<file path="src/rtl/operand_issue.sv">
// operand_issue: decodes register usage of an RV64I instruction, tracks
// in-flight destinations in a busy scoreboard, stalls on RAW/WAW hazards,
// resolves source operands (with writeback bypass) and holds the issued
// bundle in a one-entry output register under valid/ready handshaking.
module operand_issue #(
  parameter int XLEN  = 64,
  parameter int NREGS = 32
) (
  input  logic            i_clk,
  input  logic            i_reset,
  input  logic            i_valid,
  output logic            o_ready,
  input  logic [31:0]     i_instr,
  input  logic [XLEN-1:0] i_pc,
  output logic [4:0]      o_rs1_addr,
  output logic [4:0]      o_rs2_addr,
  input  logic [XLEN-1:0] i_rs1_value,
  input  logic [XLEN-1:0] i_rs2_value,
  input  logic            i_wb_valid,
  input  logic [4:0]      i_wb_rd,
  input  logic [XLEN-1:0] i_wb_data,
  output logic            o_valid,
  input  logic            i_ready,
  output logic [31:0]     o_instr,
  output logic [XLEN-1:0] o_pc,
  output logic [XLEN-1:0] o_rs1_val,
  output logic [XLEN-1:0] o_rs2_val,
  output logic [4:0]      o_rd,
  output logic            o_rd_we,
  input  logic            i_flush
);

  localparam logic [6:0] OP_LUI    = 7'b0110111;
  localparam logic [6:0] OP_AUIPC  = 7'b0010111;
  localparam logic [6:0] OP_JAL    = 7'b1101111;
  localparam logic [6:0] OP_JALR   = 7'b1100111;
  localparam logic [6:0] OP_LOAD   = 7'b0000011;
  localparam logic [6:0] OP_IMM    = 7'b0010011;
  localparam logic [6:0] OP_IMM32  = 7'b0011011;
  localparam logic [6:0] OP_BRANCH = 7'b1100011;
  localparam logic [6:0] OP_STORE  = 7'b0100011;
  localparam logic [6:0] OP_OP     = 7'b0110011;
  localparam logic [6:0] OP_OP32   = 7'b0111011;

  // x0 is never busy, so the scoreboard only stores indices 1..NREGS-1
  logic [NREGS-1:1] busy_q;

  logic [4:0]      rs1, rs2, rd;
  logic            use_rs1, use_rs2, use_rd;
  logic            hazard;
  logic            accept, issue;
  logic [XLEN-1:0] rs1_sel, rs2_sel;

  assign rs1        = i_instr[19:15];
  assign rs2        = i_instr[24:20];
  assign rd         = i_instr[11:7];
  assign o_rs1_addr = rs1;
  assign o_rs2_addr = rs2;

  // Scoreboard lookup for a 5-bit index; indices outside 1..NREGS-1 are never busy
  function automatic logic busy_of(input logic [NREGS-1:1] b, input logic [4:0] idx);
    logic hit;
    hit = 1'b0;
    for (int i = 1; i < NREGS; i++) begin
      if (idx == 5'(i)) hit = b[i];
    end
    return hit;
  endfunction

  // A nonzero index is pending if busy without a releasing writeback this
  // cycle, or if it is the destination of the bundle currently held
  function automatic logic pending(input logic [NREGS-1:1] b, input logic [4:0] idx,
                                   input logic wbv, input logic [4:0] wbrd,
                                   input logic hv, input logic hwe, input logic [4:0] hrd);
    return (idx != 5'd0) &&
           ((busy_of(b, idx) && !(wbv && wbrd == idx)) || (hv && hwe && hrd == idx));
  endfunction

  // Opcode decode into register-usage flags
  always_comb begin
    // NOTE: every always_comb output gets a default first so no path can infer a latch.
    use_rs1 = 1'b0;
    use_rs2 = 1'b0;
    use_rd  = 1'b0;
    case (i_instr[6:0])
      OP_LUI, OP_AUIPC, OP_JAL: use_rd = 1'b1;
      OP_JALR, OP_LOAD, OP_IMM, OP_IMM32: begin
        use_rs1 = 1'b1;
        use_rd  = 1'b1;
      end
      OP_BRANCH, OP_STORE: begin
        use_rs1 = 1'b1;
        use_rs2 = 1'b1;
      end
      OP_OP, OP_OP32: begin
        use_rs1 = 1'b1;
        use_rs2 = 1'b1;
        use_rd  = 1'b1;
      end
      default: ;
    endcase
  end

  // Hazard detection, handshake and operand selection with writeback bypass
  always_comb begin
    hazard = (use_rs1 && pending(busy_q, rs1, i_wb_valid, i_wb_rd, o_valid, o_rd_we, o_rd)) ||
             (use_rs2 && pending(busy_q, rs2, i_wb_valid, i_wb_rd, o_valid, o_rd_we, o_rd)) ||
             (use_rd  && pending(busy_q, rd,  i_wb_valid, i_wb_rd, o_valid, o_rd_we, o_rd));
    o_ready = !i_reset && !i_flush && !hazard && (!o_valid || i_ready);
    accept  = i_valid && o_ready;
    issue   = o_valid && i_ready && !i_flush;

    if (!use_rs1 || rs1 == 5'd0)          rs1_sel = '0;
    else if (i_wb_valid && i_wb_rd == rs1) rs1_sel = i_wb_data;
    else                                   rs1_sel = i_rs1_value;

    if (!use_rs2 || rs2 == 5'd0)          rs2_sel = '0;
    else if (i_wb_valid && i_wb_rd == rs2) rs2_sel = i_wb_data;
    else                                   rs2_sel = i_rs2_value;
  end

  // Output bundle register: load on accept, drop on issue or flush
  always_ff @(posedge i_clk or posedge i_reset) begin
    if (i_reset) begin
      // NOTE: sequential state uses non-blocking assignments only, so every flop samples pre-edge values.
      o_valid   <= 1'b0;
      o_instr   <= '0;
      o_pc      <= '0;
      o_rs1_val <= '0;
      o_rs2_val <= '0;
      o_rd      <= '0;
      o_rd_we   <= 1'b0;
    end else if (accept) begin
      o_valid   <= 1'b1;
      o_instr   <= i_instr;
      o_pc      <= i_pc;
      o_rs1_val <= rs1_sel;
      o_rs2_val <= rs2_sel;
      o_rd      <= use_rd ? rd : 5'd0;
      o_rd_we   <= use_rd && (rd != 5'd0);
    end else if (issue || i_flush) begin
      o_valid <= 1'b0;
    end
  end

  // Busy scoreboard: writeback clears, issue sets, set wins on a collision
  always_ff @(posedge i_clk or posedge i_reset) begin
    if (i_reset) begin
      // NOTE: the scoreboard is a small flop vector, not a RAM, so it is reset along with the bundle.
      busy_q <= '0;
    end else begin
      for (int i = 1; i < NREGS; i++) begin
        if (issue && o_rd_we && o_rd == 5'(i))
          busy_q[i] <= 1'b1;
        else if (i_wb_valid && i_wb_rd == 5'(i))
          busy_q[i] <= 1'b0;
      end
    end
  end

endmodule

</file>
<file path="config.mk">
export PLATFORM = ihp-sg13g2
export DESIGN_NAME = operand_issue
export DESIGN_NICKNAME = d
export VERILOG_FILES = /design/src/rtl/operand_issue.sv
export SDC_FILE = /design/constraint.sdc
export NUM_CORES = 1
export LEC_CHECK = 0
export ABC_AREA = 0
export BUFFER_PORTS_ARGS = -buffer_cell sg13g2_buf_2
export CORE_AREA = 22 22 277 280
export CTS_CLUSTER_SIZE = 6
export DETAILED_ROUTE_END_ITERATION = 16
export DIE_AREA = 0 0 299 302
export GPL_TIMING_DRIVEN = 1
export PLACE_DENSITY_LB_ADDON = 0.12
export SETUP_SLACK_MARGIN = 0.1
export SYNTH_ARGS = -nofsm -noshare
export SYNTH_HDL_FRONTEND = slang
export SYNTH_SLANG_ARGS = --single-unit
</file>
<file path="constraint.sdc">
create_clock -name i_clk -period 6.4 [get_ports i_clk]
set_clock_uncertainty 0.05 [all_clocks]
set_input_delay 0.96 -clock i_clk [delete_from_list [all_inputs] [get_ports i_clk]]
set_output_delay 0.96 -clock i_clk [all_outputs]
set_load 0.05 [all_outputs]
</file>
<file path="ihp-sg13g2_excerpts/config.mk">
# Some lines of ihp-sg13g2/config.mk
# A value set with ?= is a default, which the design's own settings replace.
export DONT_USE_CELLS += \
sg13g2_lgcp_1 \
sg13g2_sighold \
sg13g2_slgcp_1 \
sg13g2_dfrbp_2
export IO_PLACER_V ?= Metal2
export IO_PLACER_H ?= Metal3
export CORE_MARGIN ?= 17.5
export PLACE_DENSITY ?= 0.65
export MIN_ROUTING_LAYER    ?= Metal2
export MAX_ROUTING_LAYER    ?= Metal5
</file>
<file path="ihp-sg13g2_excerpts/tech.lef">
# Some lines of ihp-sg13g2/lef/sg13g2_tech.lef
LAYER Metal2
  TYPE ROUTING ;
  DIRECTION VERTICAL ;
  PITCH 0.48 ;
  WIDTH 0.20 ;
END Metal2
LAYER Metal3
  TYPE ROUTING ;
  DIRECTION HORIZONTAL ;
  PITCH 0.42 ;
  WIDTH 0.20 ;
END Metal3
LAYER Metal4
  TYPE ROUTING ;
  DIRECTION VERTICAL ;
  PITCH 0.48 ;
  WIDTH 0.20 ;
END Metal4
LAYER Metal5
  TYPE ROUTING ;
  DIRECTION HORIZONTAL ;
  PITCH 0.42 ;
  WIDTH 0.20 ;
END Metal5
# Some lines of ihp-sg13g2/lef/sg13g2_stdcell.lef
SITE CoreSite
  CLASS CORE ;
  SIZE 0.48 BY 3.78 ;
END CoreSite
</file>
<file path="ihp-sg13g2_excerpts/setRC.tcl">
# Some lines of ihp-sg13g2/setRC.tcl
# kohm/um and pF/um, for estimates until the routed wires are extracted.
set_layer_rc -layer Metal2 -resistance 2.53519E-03 -capacitance 1.69121E-04
set_layer_rc -layer Metal3 -resistance 1.54329E-03 -capacitance 1.82832E-04
set_layer_rc -layer Metal4 -resistance 6.31424E-04 -capacitance 1.66454E-04
set_layer_rc -layer Metal5 -resistance 6.84051E-04 -capacitance 8.57431E-05
set_wire_rc -signal -resistance 2.07259E-03 -capacitance 1.73072E-04
set_wire_rc -clock -resistance 2.48603E-03 -capacitance 1.44812E-04
</file>
<file path="ihp-sg13g2_excerpts/cells.lib">
/* Parts of the Liberty data used for synthesis and timing (excerpt, values as in the source). It
   holds, for a selection of cell families, the type with the most total area after synthesis of run
   1. Some cells of the worst setup path after layout of run 1 are included. Delay tables are given
   for some arcs of that path. Further tables are examples, with their first few index points only.
   Other cells, attributes and tables are omitted. */
/* ihp-sg13g2/lib/sg13g2_stdcell_typ_1p20V_25C.lib */
library (sg13g2_stdcell_typ_1p20V_25C) {
  delay_model : table_lookup;
  capacitive_load_unit (1,pf);
  leakage_power_unit : "1pW";
  time_unit : "1ns";
  voltage_unit : "1V";
  nom_temperature : 25;
  nom_voltage : 1.2;
  operating_conditions (sg13g2_stdcell_typ_1p20V_25C) {
    process : 1;
    temperature : 25;
    voltage : 1.2;
  }
  power_lut_template (POWER_7x7ds1) {
    variable_1 : input_transition_time;
    variable_2 : total_output_net_capacitance;
  }
  lu_table_template (TIMING_DELAY_7x7ds1) {
    variable_1 : input_net_transition;
    variable_2 : total_output_net_capacitance;
  }
  power_lut_template (passive_POWER_7x1ds1) {
    variable_1 : input_transition_time;
  }
  cell (sg13g2_a21oi_1) {
    area : 9.072;
    cell_leakage_power : 114.477;
    pin (Y) {
      direction : "output";
      function : "!((A1*A2)+B1)";
      max_capacitance : 0.3;
    }
    pin (A1) {
      direction : "input";
      capacitance : 0.00301392;
    }
    pin (A2) {
      direction : "input";
      capacitance : 0.00304949;
    }
    pin (B1) {
      direction : "input";
      capacitance : 0.00287829;
    }
  }
  cell (sg13g2_buf_2) {
    area : 9.072;
    pin (X) {
      direction : "output";
      function : "A";
      max_capacitance : 0.6;
      timing () {
        related_pin : "A";
        timing_sense : positive_unate;
        timing_type : combinational;
        cell_rise (TIMING_DELAY_7x7ds1) {
          index_1 ("0.0186, 0.0966, 0.174, 0.3294, 0.6408, 1.263, 2.5074");
          index_2 ("0.001, 0.0468, 0.078, 0.1296, 0.216, 0.36, 0.6");
          values ( \
            "0.0560683, 0.126202, 0.169967, 0.241918, 0.362315, 0.562233, 0.895548", \
            "0.0935084, 0.164723, 0.20844, 0.280341, 0.400506, 0.601202, 0.934418", \
            "0.117733, 0.190429, 0.234213, 0.306203, 0.42641, 0.626761, 0.960431", \
            "0.152792, 0.229717, 0.272788, 0.344359, 0.46425, 0.664215, 0.997503", \
            "0.200937, 0.287749, 0.330368, 0.401223, 0.520785, 0.719891, 1.05289", \
            "0.26609, 0.368462, 0.411913, 0.48229, 0.601108, 0.800279, 1.13212", \
            "0.354724, 0.48041, 0.528316, 0.600564, 0.719995, 0.917843, 1.24889" \
          );
        }
      }
    }
    pin (A) {
      direction : "input";
      capacitance : 0.00261926;
    }
  }
  cell (sg13g2_dfrbpq_1) {
    area : 48.9888;
    cell_leakage_power : 510.516;
    pin (Q) {
      direction : "output";
      function : "IQ";
      max_capacitance : 0.3;
    }
    pin (CLK) {
      direction : "input";
      capacitance : 0.00276968;
      internal_power () {
        rise_power (passive_POWER_7x1ds1) {
          index_1 ("0.0186, 0.0966, 0.174");
          values ( \
            "0.0110468, 0.0106605, 0.0106869" \
          );
        }
      }
    }
    pin (D) {
      direction : "input";
      capacitance : 0.00141962;
    }
    pin (RESET_B) {
      direction : "input";
      capacitance : 0.00508666;
    }
    ff (IQ,IQN) {
      clear : "RESET_B'";
      clocked_on : "CLK";
      next_state : "D";
    }
  }
  cell (sg13g2_mux2_1) {
    area : 18.144;
    cell_leakage_power : 246.339;
    pin (X) {
      direction : "output";
      function : "(!S*A0)+(S*A1)";
      max_capacitance : 0.3;
      internal_power () {
        related_pin : "S";
        rise_power (POWER_7x7ds1) {
          index_1 ("0.0186, 0.0966");
          index_2 ("0.001, 0.0234");
          values ( \
            "0.00907677, 0.00945737", \
            "0.00898543, 0.00934673" \
          );
        }
      }
    }
    pin (A0) {
      direction : "input";
      capacitance : 0.00278055;
    }
    pin (A1) {
      direction : "input";
      capacitance : 0.00288461;
    }
    pin (S) {
      direction : "input";
      capacitance : 0.00505031;
    }
  }
  cell (sg13g2_nand2_1) {
    area : 7.2576;
    cell_leakage_power : 81.2456;
    pin (Y) {
      direction : "output";
      function : "!(A*B)";
      max_capacitance : 0.3;
    }
    pin (A) {
      direction : "input";
      capacitance : 0.00288593;
    }
    pin (B) {
      direction : "input";
      capacitance : 0.00297812;
    }
  }
  cell (sg13g2_nor4_1) {
    area : 10.8864;
    pin (Y) {
      direction : "output";
      function : "!(A+B+C+D)";
      max_capacitance : 0.3;
      timing () {
        related_pin : "D";
        timing_sense : negative_unate;
        timing_type : combinational;
        cell_rise (TIMING_DELAY_7x7ds1) {
          index_1 ("0.0186, 0.0966, 0.174, 0.3294, 0.6408, 1.263, 2.5074");
          index_2 ("0.001, 0.0234, 0.039, 0.0648, 0.108, 0.18, 0.3");
          values ( \
            "0.0712824, 0.340684, 0.524092, 0.827121, 1.33399, 2.17858, 3.58569", \
            "0.0957404, 0.36616, 0.550425, 0.854404, 1.36177, 2.2068, 3.61504", \
            "0.114737, 0.393262, 0.577371, 0.881373, 1.38924, 2.23396, 3.64324", \
            "0.142229, 0.450934, 0.636209, 0.939482, 1.44672, 2.29249, 3.70033", \
            "0.181979, 0.553765, 0.752806, 1.06226, 1.56895, 2.41377, 3.82111", \
            "0.239627, 0.705366, 0.941185, 1.28362, 1.81035, 2.65385, 4.05714", \
            "0.326447, 0.919395, 1.21411, 1.62979, 2.23262, 3.13332, 4.55137" \
          );
        }
      }
    }
    pin (A) {
      direction : "input";
      capacitance : 0.00298675;
    }
    pin (B) {
      direction : "input";
      capacitance : 0.003003;
    }
    pin (C) {
      direction : "input";
      capacitance : 0.00297233;
    }
    pin (D) {
      direction : "input";
      capacitance : 0.00283259;
    }
  }
  cell (sg13g2_o21ai_1) {
    area : 9.072;
    pin (Y) {
      direction : "output";
      function : "!((A1+A2)*B1)";
      max_capacitance : 0.3;
      timing () {
        related_pin : "A2";
        timing_sense : negative_unate;
        timing_type : combinational;
        cell_fall (TIMING_DELAY_7x7ds1) {
          index_1 ("0.0186, 0.0966, 0.174, 0.3294, 0.6408, 1.263, 2.5074");
          index_2 ("0.001, 0.0234, 0.039, 0.0648, 0.108, 0.18, 0.3");
          values ( \
            "0.0393224, 0.133673, 0.19786, 0.304057, 0.481726, 0.777599, 1.27088", \
            "0.0625656, 0.168741, 0.233757, 0.340186, 0.518086, 0.81456, 1.30742", \
            "0.0752713, 0.197652, 0.26575, 0.373535, 0.551716, 0.848064, 1.34173", \
            "0.0903018, 0.244209, 0.320506, 0.435625, 0.617644, 0.914489, 1.40805", \
            "0.105905, 0.314431, 0.408094, 0.540585, 0.739224, 1.04678, 1.54334", \
            "0.119384, 0.412472, 0.536391, 0.703169, 0.938571, 1.28172, 1.80436", \
            "0.127418, 0.532428, 0.707497, 0.935265, 1.23622, 1.65535, 2.25106" \
          );
        }
      }
    }
    pin (A1) {
      direction : "input";
      capacitance : 0.00337155;
    }
    pin (A2) {
      direction : "input";
      capacitance : 0.0033406;
    }
    pin (B1) {
      direction : "input";
      capacitance : 0.00320963;
    }
  }
}
</file>
; ---- Yosys cells after proc, flatten, opt, wreduce, memory -nomap -nowiden
; Index checks and enable logic that the tools add are counted.
[totals]
ram_bits = 0
memories = 0
rom_bits = 0
latch_bits = 0
ff_bits = 262
[op_classes]
addsub = 0
div = 0
n_mux = 165
mul = 0
n_lt_le_gt_ge = 0
bitwise = 0
n_eq_ne = 172
n_reduce_logical = 144
shift = 0
[op_table]
columns = operator, n
row1 = $eq 5x5->1 const B, 80
row2 = $mux 64, 4
row3 = $eq 5x4->1 const B, 40
row4 = $mux 1, 160
row5 = $eq 5x3->1 const B, 20
row6 = $logic_and 1x1->1, 86
row7 = $reduce_bool 2->1, 32
row8 = $eq 5x2->1 const B, 10
row9 = $eq 5x5->1, 6
row10 = $eq 7x6->1 const B, 4
row11 = $eq 5x1->1 const B, 5
row12 = $eq 7x5->1 const B, 3
row13 = $eq 7x7->1 const B, 3
row14 = $reduce_bool 5->1, 3
row15 = $logic_not 5->1, 2
row16 = $logic_not 1->1, 9
row17 = $logic_or 1x1->1, 9
row18 = $reduce_or 9->1, 1
row19 = $reduce_or 8->1, 1
row20 = $eq 7x2->1 const B, 1
row21 = $mux 5, 1
row22 = $reduce_or 4->1, 1

; ---- Depth between registers and ports, before layout
; Gate-level depths: netlist of run 1.
[depth]
depth_word = 43
depth_mapped = 13

; ---- Least setup slack after synthesis of run 1
; Ideal clock, no wire load.
[synth_path]
path_type = input port to output port
start = input i_wb_rd[0]
end = output o_ready
path_buffers = 2
t_required_ns = 5.390
arrival_time_ns = 2.110
cell_stages = 8
path_slack_ns = 3.280
cell_sequence = buf_4 > xor2_1 > nor4_2 > and3_1 > buf_1 > a21oi_1 > a221oi_1 > nor2b_1
[synth_between]
elab_chain_len = 12
word_cells_on_any_way = 26
cone_classes = 3 x eq/ne / 23 x reduce/logical
[synth_rtl]
columns = item, line_no
row1 = "start, declared", 20  ; input logic [4:0] i_wb_rd,
row2 = $eq 5x5->1, 76  ; ((busy_of(b, idx) && !(wbv && wbrd == idx)) || (hv && hwe && hrd == idx));
row3 = $logic_and 1x1->1, 76
row4 = $logic_not 1->1, 76
row5 = $logic_and 1x1->1, 76
row6 = $logic_or 1x1->1, 76
row7 = $logic_and 1x1->1, 75  ; return (idx != 5'd0) &&
row8 = "$logic_and 1x1->1, on equally long branches", "106, 107"
row9 = $logic_or 1x1->1, 106  ; hazard = (use_rs1 && pending(busy_q, rs1, i_wb_valid, i_wb_rd, o_valid, o_rd_we, o_rd)) ||
row10 = $logic_or 1x1->1 (*), 107  ; (use_rs2 && pending(busy_q, rs2, i_wb_valid, i_wb_rd, o_valid, o_rd_we, o_rd)) ||
row11 = $logic_not 1->1 (*), 109  ; o_ready = !i_reset && !i_flush && !hazard && (!o_valid || i_ready);
row12 = $logic_and 1x1->1 (*) (2 in a row), 109
row13 = "end, declared", 12  ; output logic o_ready,
; Mark *: on every way between the ends. The rest lies on a longest branch, timed or not.

; ---- Final worst setup path of run 1
[layout_path]
start = input i_instr[18]
end = output o_ready
[layout_between]
elab_chain_len = 41
word_cells_on_any_way = 77
cone_classes = 33 x eq/ne / 31 x mux / 13 x reduce/logical
[layout_rtl]
columns = item, line_no
row1 = "start, declared", 13  ; input logic [31:0] i_instr,
row2 = $eq 5x1->1, 65  ; if (idx == 5'(i)) hit = b[i];
row3 = $mux 1 (31 in a row), 65
row4 = $logic_and 1x1->1, 76
row5 = $logic_or 1x1->1, 76
row6 = $logic_and 1x1->1 (*), 75
row7 = $logic_and 1x1->1 (*), 106
row8 = $logic_or 1x1->1 (*), 106
row9 = $logic_or 1x1->1 (*), 107
row10 = $logic_not 1->1 (*), 109
row11 = $logic_and 1x1->1 (*) (2 in a row), 109
; Marked as above.

; ---- Cells and area after synthesis of run 1, for the excerpt's cell types
[synth_cells_by_type]
columns = cell_type, n, total_area_um2
row1 = dfrbpq_1, 262, 12835.1
row2 = mux2_1, 251, 4554.1
row3 = nand2_1, 282, 2046.6
row4 = a21oi_1, 142, 1288.2
row5 = o21ai_1, 72, 653.2
row6 = nor4_1, 9, 98.0
row7 = buf_2, 9, 81.6
row8 = types not in the excerpt (24), 325, 4092.8
row9 = total, 1352, 25649.6

; ---- Worst setup path after layout of run 1, arc by arc
; Loads are pin plus wire capacitance. Wire resistance can move a delay away from a plain table lookup.
[layout_path_start]
path_type = input port to output port
input_arrival_ns = 0.9600
[layout_path_arcs]
columns = cell_type, arc, edge_in_out, input_wire_delay_ns, input_slew_ns, output_load_pF, cell_delay_ns, t_out_ns
row1 = buf_2, A to X, rise to rise, 0.0000, 0.0001, 0.0322, 0.0943, 1.0544
row2 = buf_1, A to X, rise to rise, 0.0007, 0.0743, 0.0318, 0.1628, 1.2180
row3 = buf_1, A to X, rise to rise, 0.0003, 0.1353, 0.0512, 0.2372, 1.4554
row4 = mux2_1, S to X, rise to fall, 0.0003, 0.2130, 0.0040, 0.2098, 1.6654
row5 = a22oi_1, A2 to Y, fall to rise, 0.0000, 0.0396, 0.0047, 0.0910, 1.7564
row6 = o21ai_1, A2 to Y, rise to fall, 0.0000, 0.0784, 0.0034, 0.0682, 1.8247
row7 = nor4_1, D to Y, fall to rise, 0.0000, 0.0529, 0.0125, 0.2201, 2.0448
row8 = nor3_1, C to Y, rise to fall, 0.0003, 0.2592, 0.0041, 0.0840, 2.1290
row9 = a221oi_1, A2 to Y, fall to rise, 0.0000, 0.0667, 0.0079, 0.1987, 2.3278
row10 = nor2b_1, B_N to Y, rise to rise, 0.0001, 0.1639, 0.0192, 0.2310, 2.5588
row11 = buf_2, A to X, rise to rise, 0.0008, 0.1819, 0.0557, 0.2042, 2.7638
[layout_capture]
arrival_time_ns = 2.7649
t_required_ns = 5.3900
path_slack_ns = 2.6251

==> flow_metrics.env, run 1 <==
export IMPL_status="completed"
export IMPL_dr_wl_metal4_um=1550
export IMPL_whs_ns=0.263
export IMPL_timing_fmax_ghz=0.265
export IMPL_layout_common_cells="buf_2, nand2_1, dfrbpq_1, mux2_1, buf_1"
export IMPL_synthMuxAreaShare=0.179
export IMPL_setup_viol=0
export IMPL_synth_xor_area_frac=0.0170
export IMPL_synth_simple_gate_area_frac=0.137
export IMPL_pin_count=541
export IMPL_drcViolationCount=0
export IMPL_crit_fanout=8
export IMPL_cts_resized=0
export IMPL_netlist_area_mm2=0.0257
export IMPL_clk_latency_ns=0.33
export IMPL_die_h_um=302
export IMPL_total_power_mw=4.95
export IMPL_hold_violations=0
export IMPL_synth_top_flop_cell="dfrbpq_1"
export IMPL_drive_gt1_frac=0.302
export IMPL_routedWlPerCell_um=38.3
export IMPL_ff2ff_setup_slack_ns=3.54
export IMPL_place_congestion=0.637
export IMPL_holdCritPathClass="reg2reg"
export IMPL_worst_slack_ns=2.63
export IMPL_antenna_cells=0
export IMPL_dieWidth_um=299
export IMPL_cts_max_path_buffers=3
export IMPL_synth_cells=1352
export IMPL_core_mm2=0.0655
export IMPL_cts_tree="done"
export IMPL_p_leak_nw=2290
export IMPL_vias=12200
export IMPL_min_period_ns=3.77
export IMPL_cts_sinks=262
export IMPL_cts_setup_buffers=0
export IMPL_tightestPinTransition_ns=0.546
export IMPL_worstPathRequired_ns=5.39
export IMPL_synth_seq_cells=262
export IMPL_h_tree_depth=3
export IMPL_cts_hold_buf=0
export IMPL_grt_pass1_vias=13000
export IMPL_ys_warnings_count=1
export IMPL_drtIter0Drc=632
export IMPL_initial_utilization=0.392
export IMPL_synth_compound_area_frac=0.0876
export IMPL_nets=2288
export IMPL_crit_type="in2out"
export IMPL_dp_cells=1934
export IMPL_instances_no_fill=1992
export IMPL_ys_seq_area_frac=0.500
export IMPL_drv_fanout=0
export IMPL_fillers=3834
export IMPL_port_buffers=540
export IMPL_grt_pass1_wl_um=105000
export IMPL_irDropWorstVdd_mv=3.23
export IMPL_synth_comb_area_leader="multiplexers"
export IMPL_post_route_period_util=0.590
export IMPL_numCtsBuffers=53
export IMPL_dieArea_mm2=0.0903
export IMPL_wl_metal3_um=37600
export IMPL_clk_pin_slew_worst_paths_ns=0.02
export IMPL_mostFrequentLayoutCell="buf_2"
export IMPL_hold_path_depth=1
export IMPL_grt_overflow_total=0
export IMPL_hpwl_um=63600
export IMPL_cts_root_buf="buf_8"
export IMPL_via_per_inst=6.10
export IMPL_synth_distinct_cells=31
export IMPL_critPathLaunchType="primary input"
export IMPL_rows=68
export IMPL_fin_setup_tns_ns=0
export IMPL_avgSynthCellArea_um2=19.0
export IMPL_areaGrowthSynthToFinish_pct=25.5
export IMPL_pre_cts_ws_ns=2.24
export IMPL_rr_worst_depth=13
export IMPL_grtUsageTotal=0.106
export IMPL_drtPass1Iterations=4
export IMPL_p_per_area_mw_per_mm2=154
export IMPL_timing_slew_headroom=0.782
export IMPL_synth_nets=1651
export IMPL_antenna_left=0
export IMPL_max_cap_violations=0
export IMPL_taps=0
export IMPL_grt_max_degree=9
export IMPL_wl_metal2_um=37200
export IMPL_antenna_found_initial=0
export IMPL_rsz0062_at_grt="no"
export IMPL_wl_um=76400
export IMPL_arrival_ns=2.76
export IMPL_slew_violations=0
export IMPL_cp_end_kind="output pin"
## per-stage QoR
step / utilization / area, µm²
after floorplan: - / 25700
after global placement: 0.455 / 29800
after detailed placement: 0.455 / 29800
after CTS: 0.491 / 32200
after global routing: 0.491 / 32200
final: 0.491 / 32200
## final cells by class
cell class | instances | area [µm²] | area share
clock inverters | 1 | 7.26 | 0.000226
inverters | 10 | 54.4 | 0.00169
multi-input cells | 954 | 10800 | 0.335
repair buffers | 708 | 6120 | 0.190
clock buffers | 57 | 2390 | 0.0743
flip-flops and latches | 262 | 12800 | 0.399
## worst paths after layout
kind / endpoint / startpoint
min in group asynchronous: busy_q[28] / i_reset
setup reg to reg: o_pc[56] / busy_q[15]
setup / recovery: o_ready / i_instr[18]
hold / removal: o_pc[3] / o_pc[3]
max in group asynchronous: o_rs2_val[50] / i_reset
hold reg to reg: o_pc[3] / o_pc[3]
## critical path, stage by stage
cell and delay [ns]:
buf_2 0.09, buf_1 0.16, buf_1 0.24, mux2_1 0.21
a22oi_1 0.09, o21ai_1 0.07, nor4_1 0.22, nor3_1 0.08
a221oi_1 0.20, nor2b_1 0.23, buf_2 0.20
## Yosys cell counts, types with 10 or more instances
cell      instances  share of area
nand2_1         282          0.080
dfrbpq_1        262           0.50
mux2_1          251           0.18
a21oi_1         142          0.050
o21ai_1          72          0.025
buf_1            71          0.020
nand3_1          37          0.013
nor2b_1          29          0.010
buf_16           21          0.037
xor2_1           21          0.012
and2_1           18         0.0064
buf_4            17         0.0096
nor2_1           15         0.0042
a22oi_1          14         0.0059
inv_1            10         0.0021
## registers in the layout (all words and copies together) (netlist names)
name / count
o_pc: 64
o_instr: 32
o_rd_we: 1
o_valid: 1
o_rd: 5
o_rs1_val: 64
busy_q: 31
o_rs2_val: 64
## report_power, final
part	switching, mW	total, mW	internal [mW]
registers	0.0598	2.48	2.42
logic	0.473	0.734	0.261
clock network	0.546	1.73	1.18
total	1.08	4.95	3.87
## kinds of logic (layout without fill, tap and decap cells)
| family | Yosys count | count (layout) |
|---|---|---|
| compound gates | 239 | 239 |
| xor+xnor | 30 | 30 |
| buf+inv | 136 | 776 |
| flops | 262 | 262 |
| mux | 252 | 252 |
| simple gates | 433 | 433 |
## per-layer routing
layer / track usage / share of wire / up-vias
Metal3: 0.186 / 0.49 / 241
Metal4: 0.00289 / 0.020 / 0
Metal5: 0 / 0 / -
Metal1: - / - / 6137
Metal2: 0.239 / 0.49 / 5780
No activity file was read; power rests on OpenSTA's default activity.
==> run 2: changes to the inputs <==
ABC_AREA = 1   (was 0)
CORE_AREA = 22 22 301 304   (was 22 22 277 280)
DIE_AREA = 0 0 323 326   (was 0 0 299 302)
clock period = 3.5 ns   (was 6.4 ns; I/O delays follow)
==> run 2 against run 1 <==
Net effect: sequential power increased by 90%; clock power increased by 97%; register-to-register slack lost 2.3 ns; final area up 15%; highest routed layer is now Metal5.
==> flow_metrics.env, run 2 <==
export IMPL_grt_pass1_vias=17600
export IMPL_holdCritPathClass="reg2reg"
export IMPL_synth_distinct_cells=34
export IMPL_synth_most_common_cell="nand2_2"
export IMPL_switching_share=0.239
export IMPL_wl_metal2_um=43800
export IMPL_timing_slew_headroom=0.769
export IMPL_tightestPinTransition_ns=0.578
export IMPL_fin_setup_tns_ns=0
export IMPL_irDropWorstVdd_mv=9.15
export IMPL_worstPathRequired_ns=3.60
export IMPL_via_per_inst=6.12
export IMPL_synth_cells=2060
export IMPL_drtPass1Iterations=5
export IMPL_netlist_area_mm2=0.0307
export IMPL_h_tree_depth=3
export IMPL_antenna_cells=0
export IMPL_pin_count=541
export IMPL_rows=74
export IMPL_top_regs="o_pc: 64 flops, o_rs1_val: 64 flops, o_rs2_val: 64 flops"
export IMPL_status="completed"
export IMPL_switchingPower_mw=2.31
export IMPL_critPathLaunchType="primary input"
export IMPL_clkPwrFrac=0.354
export IMPL_grtUsageTotal=0.112
export IMPL_synth_top_flop_cell="dfrbpq_1"
export IMPL_slew_violations=0
export IMPL_layout_common_cells="buf_2, nand2_2, nand2_1, buf_1, dfrbpq_1"
export IMPL_fillers=4835
export IMPL_synth_area_top_cells="dfrbpq_1, nand2_2, nand4_1"
export IMPL_taps=0
export IMPL_synth_seq_cells=262
export IMPL_comb_power_share=0.159
export IMPL_synthTopCellsByCount="nand2_2, nand2_1, dfrbpq_1, nand4_1, a21oi_1"
export IMPL_dr_wl_metal4_um=3950
export IMPL_clk_latency_ns=0.28
export IMPL_cts_root_buf="buf_16"
export IMPL_post_route_period_util=0.746
export IMPL_dieWidth_um=323
export IMPL_p_leak_nw=2770
export IMPL_drcViolationCount=0
export IMPL_antenna_left=0
export IMPL_ys_warnings_count=1
export IMPL_rr_worst_depth=13
export IMPL_reg2reg_to="o_pc[7]"
export IMPL_cts_hold_buf=0
export IMPL_dieArea_mm2=0.105
export IMPL_min_from="o_rs1_val[12]"
export IMPL_min_period_ns=2.61
export IMPL_cts_sinks=262
export IMPL_hold_path_depth=2
export IMPL_drv_fanout=0
export IMPL_mostFrequentLayoutCell="buf_2"
export IMPL_crit_fanout=8
export IMPL_crit_family="buffers and inverters"
export IMPL_grt_overflow_total=0
export IMPL_setup_viol=0
export IMPL_power_frac_seq=0.487
export IMPL_rsz0062_at_grt="no"
export IMPL_port_buffers=540
export IMPL_die_h_um=326
export IMPL_drive_gt1_frac=0.393
export IMPL_ff2ff_setup_slack_ns=1.22
export IMPL_p_int_mw=7.34
export IMPL_cts_resized=0
export IMPL_min_to="o_rs1_val[12]"
export IMPL_max_cap_violations=0
export IMPL_place_congestion=0.630
export IMPL_p_per_area_mw_per_mm2=260
export IMPL_avgSynthCellArea_um2=14.9
export IMPL_yosys_area_top_type="dfrbpq_1"
export IMPL_cts_tree="done"
export IMPL_wl_metal3_um=44300
export IMPL_path_cells="buf_2 -> buf_1 -> nand2b_1 -> nor3_1 -> nor2_1 -> nand2_1 -> nor2_1 -> nand2_1 -> nand2_1 -> nand2b_2 -> nand2_2 -> nand2_2 -> nand2_2 -> buf_1 -> buf_1 -> buf_1 -> buf_1 -> buf_1 -> nand4_1 -> nand2_1"
export IMPL_antenna_found_initial=0
export IMPL_drtIter0Drc=892
export IMPL_hpwl_um=77800
export IMPL_vias=16700
export IMPL_cp_common_cell="buf_1"
export IMPL_synth_nets=2359
export IMPL_grt_pass1_wl_um=133000
export IMPL_cp_end_kind="flop"
export IMPL_wl_um=92000
export IMPL_instances_no_fill=2727
export IMPL_areaGrowthSynthToFinish_pct=20.7
export IMPL_synth_top_cell_area_share=0.418
export IMPL_whs_ns=0.233
export IMPL_cp_num_buf_inv=7
export IMPL_cts_max_path_buffers=3
export IMPL_numCtsBuffers=53
export IMPL_cp_slowest_cell="buf_1"
export IMPL_timing_fmax_ghz=0.383
export IMPL_crit_type="in2reg"
export IMPL_grt_max_degree=9
export IMPL_clk_pin_slew_worst_paths_ns=0.02
export IMPL_routedWlPerCell_um=33.7
export IMPL_initial_utilization=0.394
export IMPL_slowest_delay_ns=0.20
export IMPL_cts_setup_buffers=0
export IMPL_ys_seq_area_frac=0.418
export IMPL_dp_cells=2669
export IMPL_arrival_ns=2.71
export IMPL_regToRegStartpoint="o_rd[1]"
export IMPL_nets=3023
export IMPL_core_mm2=0.0780
export IMPL_hold_violations=0
run 2: cell types whose count changed after synthesis, moves of 21 or more:
cell | before | now
buf_2 | 9 | 69
buf_8 | 8 | 29
inv_1 | 10 | 129
mux2_1 | 251 | 0
nand2_2 | 0 | 402
nand3_1 | 37 | 76
nand4_1 | 8 | 238
nor2_1 | 15 | 57
nor2_2 | 0 | 31
nor2b_1 | 29 | 8
nor3_1 | 8 | 62
o21ai_1 | 72 | 99
run 2: power groups by stage:
stage / logic [mW] / registers (mW) / clock network [mW]
global placement: 1.53 / 4.74 / 0
global route: 1.64 / 4.73 / 3.55
finish: 1.54 / 4.70 / 3.41
detailed placement: 1.54 / 4.74 / 0
CTS: 1.54 / 4.71 / 3.43
floorplan: 0.597 / 5.14 / 0
run 2: metrics by stage:
stage               setup WS [ns]  power [mW]   util  cell area (µm²)
floorplan                   0.478        5.74      -            30700
global placement            0.600        6.27  0.442            34500
detailed placement          0.557        6.27  0.442            34500
CTS                         0.838        9.68  0.476            37100
global route                0.676        9.93  0.476            37100
finish                      0.889        9.65  0.476            37100
run 2: cell type report:
class	count	area, µm²	area share
flip-flops and latches	262	12800	0.346
clock inverters	1	7.26	0.000196
clock buffers	57	2590	0.0697
inverters	148	914	0.0246
multi-input cells	1441	13800	0.372
repair buffers	818	6970	0.188
run 2: logic make-up after synthesis:
group           count (synthesis)  share of synthesized area
simple gates                 1185                      0.370
flops                         262                      0.418
buf+inv                       357                      0.134
xor+xnor                        9                    0.00425
compound gates                247                     0.0741
run 2: worst max-delay path by stage:
| stage | to | cells after the start | startpoint | slack (ns) |
|---|---|---|---|---|
| after detailed placement | o_pc[50] | 13 | i_instr[0] | 0.56 |
| after CTS | o_ready | 8 | i_instr[0] | 0.84 |
| after floorplan | busy_q[10] | 1 | i_reset | 0.48 |
| after global routing | o_pc[8] | 13 | i_instr[0] | 0.68 |
| final | o_pc[7] | 20 | i_instr[22] | 0.89 |
| after global placement | o_pc[10] | 13 | i_instr[0] | 0.60 |
run 2: layer usage:
layer	vias up	global-route usage	share of wire
Metal3	494	0.194	0.48
Metal2	7801	0.254	0.48
Metal5	-	0.0000983	0.00058
Metal1	8382	-	-
Metal4	9	0.00424	0.043
run 2: tightest hold or removal path, delay by kind of cell (launching register included):
kind	cells	cell delay (ns)
flip-flops	1	0.18
AND/OR/NAND/NOR	2	0.07
